<file path="config.mk">
export PLATFORM = ihp-sg13g2
export DESIGN_NAME = demultiplexer_1_2_stream
export DESIGN_NICKNAME = d
export VERILOG_FILES = /design/src/rtl/demultiplexer_1_2_stream.sv
export SDC_FILE = /design/constraint.sdc
export NUM_CORES = 1
export LEC_CHECK = 0
export BUFFER_PORTS_ARGS = -buffer_cell sg13g2_buf_2
export CORE_MARGIN = 25
export CORE_UTILIZATION = 45
export CTS_CLUSTER_SIZE = 6
export DETAILED_ROUTE_END_ITERATION = 8
export HOLD_SLACK_MARGIN = 0.1
export PLACE_DENSITY = 0.68
export SLEW_MARGIN = 20
export SYNTH_ARGS = -nofsm -noshare
export SYNTH_HDL_FRONTEND = slang
export SYNTH_SLANG_ARGS = --single-unit
</file>
<file path="constraint.sdc">
create_clock -name clk -period 1.4 [get_ports clk]
set_input_delay 0.07 -clock clk [delete_from_list [all_inputs] [get_ports clk]]
set_output_delay 0.07 -clock clk [all_outputs]
set_load 0.1 [all_outputs]
</file>
<file path="src/rtl/demultiplexer_1_2_stream.sv">
// 1-to-2 stream demultiplexer: each input word is steered by s0 into one of two
// independent 2-deep FIFOs, so a stalled output never blocks the other one.
module demultiplexer_1_2_stream #(
  parameter int WIDTH = 8
) (
  input  logic             clk,
  input  logic             rst,
  input  logic [WIDTH-1:0] i0,
  input  logic             i_valid,
  output logic             i_ready,
  input  logic             s0,
  output logic [WIDTH-1:0] f0,
  output logic [WIDTH-1:0] f1,
  output logic             f0_valid,
  output logic             f1_valid,
  input  logic             f0_ready,
  input  logic             f1_ready,
  output logic [7:0]       cnt0,
  output logic [7:0]       cnt1
);

  localparam logic [1:0] EMPTY = 2'd0;
  localparam logic [1:0] ONE   = 2'd1;
  localparam logic [1:0] FULL  = 2'd2;

  logic [1:0]       state [2];
  logic [WIDTH-1:0] head  [2];
  logic [WIDTH-1:0] tail  [2];
  logic [7:0]       cnt   [2];
  logic [1:0]       push;
  logic [1:0]       pop;

  // Ready looks only at the selected FIFO's fill level, never at downstream ready.
  assign i_ready = !rst && (s0 ? (state[1] != FULL) : (state[0] != FULL));

  always_comb begin
    push    = 2'b00;
    pop     = 2'b00;
    push[0] = i_valid && i_ready && !s0;
    push[1] = i_valid && i_ready && s0;
    pop[0]  = (state[0] != EMPTY) && f0_ready;
    pop[1]  = (state[1] != EMPTY) && f1_ready;
  end

  // Control: occupancy and acceptance counters
  always_ff @(posedge clk or posedge rst) begin
    if (rst) begin
      for (int n = 0; n < 2; n++) begin
        state[n] <= EMPTY;
        cnt[n]   <= 8'd0;
      end
    end else begin
      for (int n = 0; n < 2; n++) begin
        case (state[n])
          EMPTY:   if (push[n]) state[n] <= ONE;
          ONE: begin
            if (push[n] && !pop[n])      state[n] <= FULL;
            else if (pop[n] && !push[n]) state[n] <= EMPTY;
          end
          FULL:    if (pop[n]) state[n] <= ONE;
          default: state[n] <= EMPTY;
        endcase
        if (push[n]) cnt[n] <= cnt[n] + 8'd1;
      end
    end
  end

  // Data: head is the oldest word, tail only holds the second word when FULL
  always_ff @(posedge clk) begin
    for (int n = 0; n < 2; n++) begin
      case (state[n])
        EMPTY: if (push[n]) head[n] <= i0;
        ONE: begin
          if (push[n] && pop[n]) head[n] <= i0;
          else if (push[n])      tail[n] <= i0;
        end
        FULL:  if (pop[n]) head[n] <= tail[n];
        default: ;
      endcase
    end
  end

  // Outputs are masked to zero when empty, which also covers immediate reset clearing
  assign f0_valid = (state[0] != EMPTY);
  assign f1_valid = (state[1] != EMPTY);
  assign f0       = f0_valid ? head[0] : '0;
  assign f1       = f1_valid ? head[1] : '0;
  assign cnt0     = cnt[0];
  assign cnt1     = cnt[1];

endmodule

</file>
==> flow_summary.yaml, run 1 <==
timing:
  grt_setup_unrepaired: "no"
  fin_worst_skew_ns: 0.005341
  setup_viol: 0
  setup_slack_of_the_critical_path_after_layout_ns: 0.2262
  part_of_the_cycle_the_worst_path_needs_pct: 83.84
  fmax_ghz: 0.8520
  hold_ws_ns: 0.1436
  fin_tns_setup_ns: 0
  slew-limit-headroom_pct: 86.46
  period_minus_slack_ns: 1.174
  number_of_max_fanout_violations_in_the_final_report: 0
  maxSlewViolCount: 0
  worstMarginPinSlew_ns: 0.3395
  finalHoldViolations: 0
detailed_routing:
  wl_mm: 7.164
  wl_metal2_mm: 3.841
  vias: 1609
  wire_per_inst_um: 23.34
  wl_metal3_mm: 3.194
  wl_metal4_um: 127
  post-route-drc-count: 0
  drt.antenna.violating_nets: 0
  vias_per_cell: 5.241
  first_pass_drt_iterations: 4
  dr.first_iter.drc_count: 114
  top_signal_layer_used: "Metal4"
die:
  ioPinCount: 49
  start_util_pct: 47.32
  row_count: 25
  dieHeight_um: 148.9
  design.die.area_um2: 22170
  fp.coreArea_um2: 9299
  die-width_um: 148.9
  nWellTaps: 0
critical_path:
  critPathMaxStageDelay_ns: 0.23
  slowest_stage: "sg13g2_dfrbpq_1"
  worstPathBufferInverterCount: 2
  crit_path_cell_trace: "nor2_1 > buf_1 > nor2b_1 > buf_2"
  critical_path.max_fanout: 6
  timing.critical_path.arrival_ns: 1.10
  rr_startpoint: "state[1]$_DFFE_PP0P_"
  worstSetupStartpoint: "state[3]$_DFFE_PP0P_"
  timing.setup.critical_path_class: "register to primary output"
  crit_path_launch_type: "register"
  cp.required_ns: 1.33
  timing.critical_path.max_delay_family: "buffers and inverters"
  endpoint_kind: "primary output"
final_layout:
  final_net_count: 319
  flow.area_growth_from_synthesis_pct: 22.97
  drive_gt1_share_pct: 19.87
  num_antenna_cells: 0
  final.fill_count: 495
  postLayoutCellArea_um2: 5411
power_and_ir_drop:
  total_leakage_power_uw: 0.2742
  power.ir.vdd_worst_v: 0.004819
  power_per_cell_area_nw_per_um2: 851.6
  total_power_consumption_of_the_routed_design_uw: 4608
synth:
  synth.yosys.warnings: 1
  synthDominantAreaCellType: "sg13g2_dfrbpq_1"
  post_synth_most_frequent_cells: "sg13g2_dfrbpq_1 (52), sg13g2_mux2_1 (49), sg13g2_nor2b_1 (17)"
  netlist_instances: 200
  synthFlopType: "sg13g2_dfrbpq_1"
  syn_area_um2: 4400
  yosysMostFrequentCell: "sg13g2_dfrbpq_1"
  syn-mean-instance-area_um2: 22.00
  netlist-cell-type-count: 24
  seq_area_frac_synth_pct: 57.90
  synth_seq_cells: 52
  ys_top_cells_by_area: "sg13g2_dfrbpq_1 (58%), sg13g2_mux2_1 (20%), sg13g2_xnor2_1 (3.6%), sg13g2_nor2b_1 (3.5%), sg13g2_nand2_1 (2.0%)"
  netlist.area_leader.share_pct: 57.90
run_status:
  outcome: "complete, no violations"
clock_tree:
  post_cts_resized: 0
  cts_max_path_buffers: 2
  cts_tree: "built"
  path_clk_slew_ns: 0.05
  holdBufCountCts: 10
  tritoncts.num_buffers: 9
  clockRootBuffer: "sg13g2_buf_4"
  clock_sinks: 52
  cts_max_level: 3
  post-cts-setup-buffer-count: 0
  worstSkewPairLatency_ns: 0.23
grt:
  global_route_usage_over_all_layers_pct: 4.731
  first_global_vias: 1778
  grt_max_degree: 9
  grt.overflow.total: 0
  antenna_found_initial: 0
  grt_pass1_wl_mm: 11.31
placed_design:
  place_area_um2: 5095
  dpl_worst_slack_ns: 0.2358
  place.gp.congestion: 0.4890
  dpl.hpwl_mm: 5.600
  portBuffers: 48
worst_hold_path:
  worstHoldStart: "s0"
  hold_path_class: "input port to register"
run:
  maxCapViolations: 0
flip-flops by register name (all words and copies together) (netlist names):
register  flops
cnt0          8
head         16
tail         16
cnt1          8
state         4
routing by layer:
layer,track usage (%),up-vias
Metal1,-,903
Metal2,12.22,685
Metal3,7.280,21
Metal4,0,0
Metal5,0,-
report_power, final:
part / internal (µW) / switching (µW) / total [µW]
registers: 2530 / 162 / 2690
clock network: 246 / 310 / 556
logic: 403 / 955 / 1360
area by class of cell:
class                   instances  area, µm²  area share [%]
inverters                       7      38.10          0.7042
tie cells                      32      232.2           4.292
multi-input cells             136       1776           32.83
clock inverters                 4      21.77          0.4024
repair buffers                 67      664.1           12.27
flip-flops and latches         52       2547           47.08
clock buffers                   9      130.6           2.414
worst register-to-register path, stage by stage (launching register included):
cell and delay (ns):
sg13g2_dfrbpq_1 0.24, sg13g2_nor2b_2 0.20, sg13g2_nand2_1 0.30, sg13g2_mux2_1 0.20
sg13g2_mux2_1 0.11
stage by stage:
| stage | std cells | utilization [%] |
|---|---|---|
| after detailed placement | 284 | 54.79 |
| final | 307 | 58.19 |
| after CTS | 307 | 58.19 |
| after global routing | 307 | 58.19 |
| after global placement | 284 | 54.79 |
| after floorplan | 231 | - |
kinds of logic (layout without fill, tap and decap cells):
| logic type | Yosys count | count (layout) | synth area share, % |
|---|---|---|---|
| and+or+nand+nor | 61 | 61 | 12.62 |
| DFF | 52 | 52 | 57.90 |
| muxes | 49 | 49 | 20.21 |
| xor gates and xnor gates | 16 | 16 | 5.278 |
| buffers and inverters | 11 | 87 | 1.567 |
| AOI/OAI and AO/OA | 10 | 10 | 2.267 |
| other | 1 | 32 | 0.1649 |
worst paths after layout:
kind	end	slack, ns	depth (start not counted)
min in group asynchronous	state[0]$_DFFE_PP0P_	0.22	2
hold / removal	state[0]$_DFFE_PP0P_	0.14	4
setup reg to reg	head[1][0]$_DFFE_PP_	0.23	4
max in group asynchronous	cnt1[4]$_DFFE_PP0P_	0.90	3
hold reg to reg	cnt1[7]$_DFFE_PP0P_	0.28	1
setup / recovery	f0[3]	0.23	4
placed cells by master, fill, tap and decap left out, drive strengths merged:
master       instances
nand4                3
a21oi                4
inv                 11
tiehi               32
nor3                 4
nand2b               3
dfrbpq              52
buf                 66
xor2                 5
dlygate4sd3         10
a22oi                1
o21ai                3
nand2               12
a21o                 2
xnor2               11
nor4                 2
and2                 3
nor2b               19
nand3b               2
nor2                 8
mux2                49
nand3                5
No activity file was read; power rests on OpenSTA's default activity.
==> run 2: changes to the inputs <==
--- a/config.mk
+++ b/config.mk
@@ -11,7 +11,7 @@
 export CTS_CLUSTER_SIZE = 6
 export DETAILED_ROUTE_END_ITERATION = 8
 export HOLD_SLACK_MARGIN = 0.1
-export PLACE_DENSITY = 0.68
+export PLACE_DENSITY = 0.71
 export SLEW_MARGIN = 20
 export SYNTH_ARGS = -nofsm -noshare
 export SYNTH_HDL_FRONTEND = slang
==> constraint.sdc (replaced) <==
create_clock -name clk -period 1.04 [get_ports clk]
set_input_delay 0.052 -clock clk [delete_from_list [all_inputs] [get_ports clk]]
set_output_delay 0.052 -clock clk [all_outputs]
set_load 0.1 [all_outputs]
==> run 2 against run 1 <==
  * Sequential cell count unchanged
  * Clock skew up 0.0016 ns
  * Global-route usage is 0.14 points lower
  * Count of clock-buffer cells in the layout up 3
  * Final cell count up 3.3%
  * Critical path depth is 1 higher
  * Register-to-register slack got worse by 0.15 ns
  * Core utilization grew 3.7 points
  * Die area is the same
  * Power rose by 39%
  * Critical endpoint is now i_ready
  * Largest power group unchanged
  * Highest routed layer unchanged
==> flow_summary.yaml, run 2 (same netlist as run 1, synthesis figures left out) <==
run_status:
  outcome: "complete, no violations"
timing:
  setup_viol: 0
  number_of_max_fanout_violations_in_the_final_report: 0
  fin_worst_skew_ns: 0.006907
  period_minus_slack_ns: 0.9795
  grt_setup_unrepaired: "yes"
  maxSlewViolCount: 0
  part_of_the_cycle_the_worst_path_needs_pct: 94.18
  finalHoldViolations: 0
  fmax_ghz: 1.021
  worstMarginPinSlew_ns: 0.2248
  slew-limit-headroom_pct: 91.04
  fin_tns_setup_ns: 0
clock_tree:
  clock_sinks: 52
  tritoncts.num_buffers: 9
  cts_tree: "built"
  worstSkewPairLatency_ns: 0.23
  cts_max_path_buffers: 2
  clockRootBuffer: "sg13g2_buf_4"
  cts_max_level: 3
  path_clk_slew_ns: 0.05
final_layout:
  drive_gt1_share_pct: 29.34
  reg_top3: "head (16), tail (16)"
  layout.cells.most_common: "sg13g2_mux2_1"
  final_cell_mix: "sg13g2_mux2_1 (49), sg13g2_dfrbpq_1 (43), sg13g2_buf_2 (41), sg13g2_tiehi (32), sg13g2_buf_4 (18)"
  flow.area_growth_from_synthesis_pct: 30.85
  num_antenna_cells: 0
  final_net_count: 326
  finished_core_util_pct: 61.91
placed_design:
  portBuffers: 48
  place.gp.congestion: 0.4900
  dpl.hpwl_mm: 5.530
grt:
  grt_pass1_wl_mm: 11.04
  first_global_vias: 1740
  global_route_usage_over_all_layers_pct: 4.590
  grt.overflow.total: 0
  antenna_found_initial: 0
  grt_max_degree: 9
power_and_ir_drop:
  power_per_cell_area_nw_per_um2: 1115
  power.ir.vdd_worst_v: 0.03276
  total_leakage_power_uw: 0.2597
die:
  nWellTaps: 0
  die-width_um: 148.9
  design.die.area_um2: 22170
  dieHeight_um: 148.9
  ioPinCount: 49
  row_count: 25
  fp.coreArea_um2: 9299
  start_util_pct: 47.32
detailed_routing:
  wire_per_inst_um: 22.52
  dr.first_iter.drc_count: 55
  first_pass_drt_iterations: 4
  post-route-drc-count: 0
  wl_mm: 7.140
  vias: 1647
  vias_per_cell: 5.196
  drt.antenna.violating_nets: 0
critical_path:
  r2r_cells: 5
  critical_path.max_fanout: 6
  timing.critical_path.arrival_ns: 0.93
  rr_startpoint: "state[1]$_DFFE_PP0P_"
  endpoint_kind: "primary output"
  crit_path_launch_type: "register"
  r2r-end: "head[1][2]$_DFFE_PP_"
  cp.required_ns: 0.99
  timing.setup.critical_path_class: "register to primary output"
  ff2ff_setup_slack_ns: 0.08
worst_hold_path:
  holdPathEnd: "state[0]$_DFFE_PP0P_"
  worstHoldStart: "s0"
  hold_path_class: "input port to register"
  timing.hold.worst_path_depth: 4
run:
  maxCapViolations: 0
-- run 2: cell types whose count changed in the layout (fill, tap and decap cells not counted), sizes merged --
cell,change
buf,+10
-- run 2: critical path, stage by stage, from the launching register on --
cell	delay, ns
sg13g2_dfrbpq_2	0.21
sg13g2_nand2b_1	0.10
sg13g2_buf_2	0.10
sg13g2_o21ai_1	0.12
sg13g2_nor2_2	0.06
sg13g2_buf_8	0.11
-- run 2: repair_timing --
| action | in CTS | in global routing |
|---|---|---|
| resized for setup | 24 | 15 |
| setup endpoints to repair | 13 | 22 |
| pin swaps | 0 | 1 |
| hold buffers | 10 | 0 |
| endpoints found under the hold margin | 19 | 0 |
| setup buffers | 0 | 0 |
-- run 2: where the power goes --
group          internal (µW)  switching, µW
combinational            659           1310
clock                    363            437
sequential              3430            220
-- run 2: worst max-delay path by stage --
stage / slack [ns] / from / to
after floorplan: -0.06 / cnt0[0]$_DFFE_PP0P_ / cnt0[7]$_DFFE_PP0P_
after global placement: 0.09 / state[3]$_DFFE_PP0P_ / head[0][5]$_DFFE_PP_
after detailed placement: 0.08 / state[3]$_DFFE_PP0P_ / head[0][4]$_DFFE_PP_
after CTS: 0.002 / state[3]$_DFFE_PP0P_ / f0[3]
after global routing: -0.01 / state[2]$_DFFE_PP0P_ / i_ready
final: 0.06 / state[2]$_DFFE_PP0P_ / i_ready
-- run 2: metrics by stage --
stage               instance area (µm²)  power, µW  std cells  hold slack [ns]  worst slack (ns)
floorplan                          4663       5130        231           0.1047          -0.05904
global placement                   5209       5517        291           0.2056           0.09413
detailed placement                 5209       5535        291           0.2036           0.08330
CTS                                5703       6444        317           0.1153          0.001516
global route                       5757       6672        317           0.1274          -0.01459
finish                             5757       6419        317           0.1313           0.06054
-- run 2: area by class of cell --
cell class	instances	area, µm²
clock inverter	4	21.77
sequential	52	2564
clock buffer	12	152.4
inverter	7	38.10
multi-input combinational	136	1834
tie	32	232.2
fill	479	3542
timing repair buffer	74	914.5
-- run 2: metal layers --
layer	global-route usage (%)	routed length (µm)	vias to the layer above
Metal1	-	-	921
Metal2	11.93	3895	711
Metal3	7.008	3082	15
Metal4	0	163	0
Metal5	0	0	-
==> run 3: changes to the inputs <==
--- a/config.mk
+++ b/config.mk
@@ -12,6 +12,7 @@
 export DETAILED_ROUTE_END_ITERATION = 8
 export HOLD_SLACK_MARGIN = 0.1
 export PLACE_DENSITY = 0.71
+export REMOVE_ABC_BUFFERS = 1
 export SLEW_MARGIN = 20
 export SYNTH_ARGS = -nofsm -noshare
 export SYNTH_HDL_FRONTEND = slang
==> run 3 against run 2 <==
  * First-iteration DRC count grew 18%
  * Die area is the same
  * Design area shrank 0.72%
  * Critical endpoint is now head[1][4]$_DFFE_PP_
  * Highest routed layer unchanged
==> flow_summary.yaml, run 3 (same netlist as run 1, synthesis figures left out) <==
timing:
  slew-limit-headroom_pct: 87.79
  fin_worst_skew_ns: 0.005433
  hold_ws_ns: 0.1439
  fmax_ghz: 0.9949
  setup_slack_of_the_critical_path_after_layout_ns: 0.03484
  part_of_the_cycle_the_worst_path_needs_pct: 96.65
  maxSlewViolCount: 0
  setup_viol: 0
  number_of_max_fanout_violations_in_the_final_report: 0
  worstMarginPinSlew_ns: 0.3062
  period_minus_slack_ns: 1.005
  fin_tns_setup_ns: 0
  finalHoldViolations: 0
  grt_setup_unrepaired: "yes"
detailed_routing:
  wl_mm: 7.407
  vias_per_cell: 5.131
  wl_metal4_um: 35
  wl_metal2_mm: 4.295
  post-route-drc-count: 0
  drt.antenna.violating_nets: 0
  wl_metal3_mm: 3.076
  first_pass_drt_iterations: 4
  dr.first_iter.drc_count: 65
  vias: 1611
  wire_per_inst_um: 23.59
clock_tree:
  tritoncts.num_buffers: 9
  worstSkewPairLatency_ns: 0.23
  cts_tree: "built"
  clockRootBuffer: "sg13g2_buf_4"
  path_clk_slew_ns: 0.05
  cts_max_level: 3
  cts_max_path_buffers: 2
  clock_sinks: 52
critical_path:
  ff2ff_setup_slack_ns: 0.03
  endpoint_kind: "register"
  timing.critical_path.arrival_ns: 1.12
  crit_path_launch_type: "register"
  r2r-end: "head[1][4]$_DFFE_PP_"
  cp.required_ns: 1.16
  rr_startpoint: "state[1]$_DFFE_PP0P_"
  r2r_cells: 4
  timing.setup.critical_path_class: "register to register"
  critical_path.max_fanout: 8
die:
  fp.coreArea_um2: 9299
  ioPinCount: 49
  row_count: 25
  nWellTaps: 0
  start_util_pct: 47.32
  die-width_um: 148.9
  design.die.area_um2: 22170
  dieHeight_um: 148.9
grt:
  grt_pass1_wl_mm: 11.49
  antenna_found_initial: 0
  grt_max_degree: 9
  first_global_vias: 1790
  global_route_usage_over_all_layers_pct: 4.754
  grt.overflow.total: 0
placed_design:
  dpl_worst_slack_ns: 0.006655
  dpl.hpwl_mm: 5.726
  portBuffers: 48
  place.detailed.instances: 290
  place_area_um2: 5176
  place.gp.congestion: 0.5157
final_layout:
  final.fill_count: 470
  stdcell_count: 314
  reg_top3: "head (16), tail (16)"
  flow.area_growth_from_synthesis_pct: 29.90
  final_net_count: 326
  postLayoutCellArea_um2: 5715
  final_cell_mix: "sg13g2_mux2_1 (49), sg13g2_dfrbpq_1 (49), sg13g2_buf_2 (37), sg13g2_tiehi (32), sg13g2_buf_4 (22)"
  drive_gt1_share_pct: 25.80
  num_antenna_cells: 0
power_and_ir_drop:
  power.ir.vdd_worst_v: 0.008919
  total_leakage_power_uw: 0.2624
  power_per_cell_area_nw_per_um2: 1107
run:
  maxCapViolations: 0
run_status:
  outcome: "complete, no violations"
worst_hold_path:
  worstHoldStart: "s0"
  hold_path_class: "input port to register"
  timing.hold.worst_path_depth: 4
  holdPathEnd: "state[0]$_DFFE_PP0P_"
## run 3: changes by cell type in the layout (fill, tap and decap cells not counted)
cell,change
sg13g2_nor2b_1,+6
sg13g2_buf_2,-4
sg13g2_dfrbpq_2,-6
sg13g2_nor2b_2,-6
sg13g2_buf_4,+4
sg13g2_buf_8,-1
sg13g2_nor3_2,+1
sg13g2_dfrbpq_1,+6
sg13g2_nor3_1,-1
sg13g2_buf_1,-2
## run 3: power breakdown
| part | internal [µW] | switching, µW | total (µW) |
|---|---|---|---|
| Clock | 331 | 413 | 744 |
| Sequential | 3410 | 223 | 3630 |
| Combinational | 636 | 1310 | 1950 |
| Total | 4380 | 1950 | 6330 |
## run 3: how the worst max path moves through the flow
stage                         startpoint              endpoint  slack (ns)  depth (start not counted)
floorplan            cnt0[0]$_DFFE_PP0P_   cnt0[7]$_DFFE_PP0P_       -0.27                          3
global placement    state[2]$_DFFE_PP0P_   cnt0[5]$_DFFE_PP0P_        0.04                          5
detailed placement  state[2]$_DFFE_PP0P_   cnt0[4]$_DFFE_PP0P_       0.007                          5
CTS                 state[2]$_DFFE_PP0P_               i_ready       0.002                          5
global route        state[2]$_DFFE_PP0P_               i_ready       -0.04                          5
finish              state[1]$_DFFE_PP0P_  head[1][4]$_DFFE_PP_        0.03                          4
## run 3: per-layer routing
metal | global-route usage [%] | up-vias | part of all wire [%]
Metal1 | - | 921 | -
Metal2 | 12.29 | 680 | 58
Metal5 | 0 | - | 0
Metal4 | 0 | 0 | 0.47
Metal3 | 7.312 | 10 | 42
## run 3: layout make-up
class	count	area, µm²	share of cell area, %
repair buffers	74	919.9	16.10
clock buffers	9	130.6	2.286
multi-input cells	136	1820	31.84
tie cells	32	232.2	4.063
inverters	7	38.10	0.6667
clock inverters	4	21.77	0.3810
flip-flops and latches	52	2553	44.67
## run 3: critical path, stage by stage, from the launching register on
cell and delay (ns):
sg13g2_dfrbpq_1 0.19, sg13g2_nor2b_2 0.11, sg13g2_nand2_1 0.27, sg13g2_mux2_1 0.20, sg13g2_mux2_1 0.11
## run 3: through the flow
stage | total power (µW) | util (%)
after floorplan | 5092 | -
after global routing | 6592 | 61.46
after detailed placement | 5510 | 55.67
final | 6328 | 61.46
after global placement | 5474 | 55.67
after CTS | 6341 | 60.49
## run 3: timing repair
action / CTS / global route
endpoints found under the setup margin: 19 / 30
pin swaps: 1 / 1
hold endpoints to repair: 19 / 0
setup buffers: 1 / 0
hold buffers: 10 / 0
resized for setup: 23 / 15
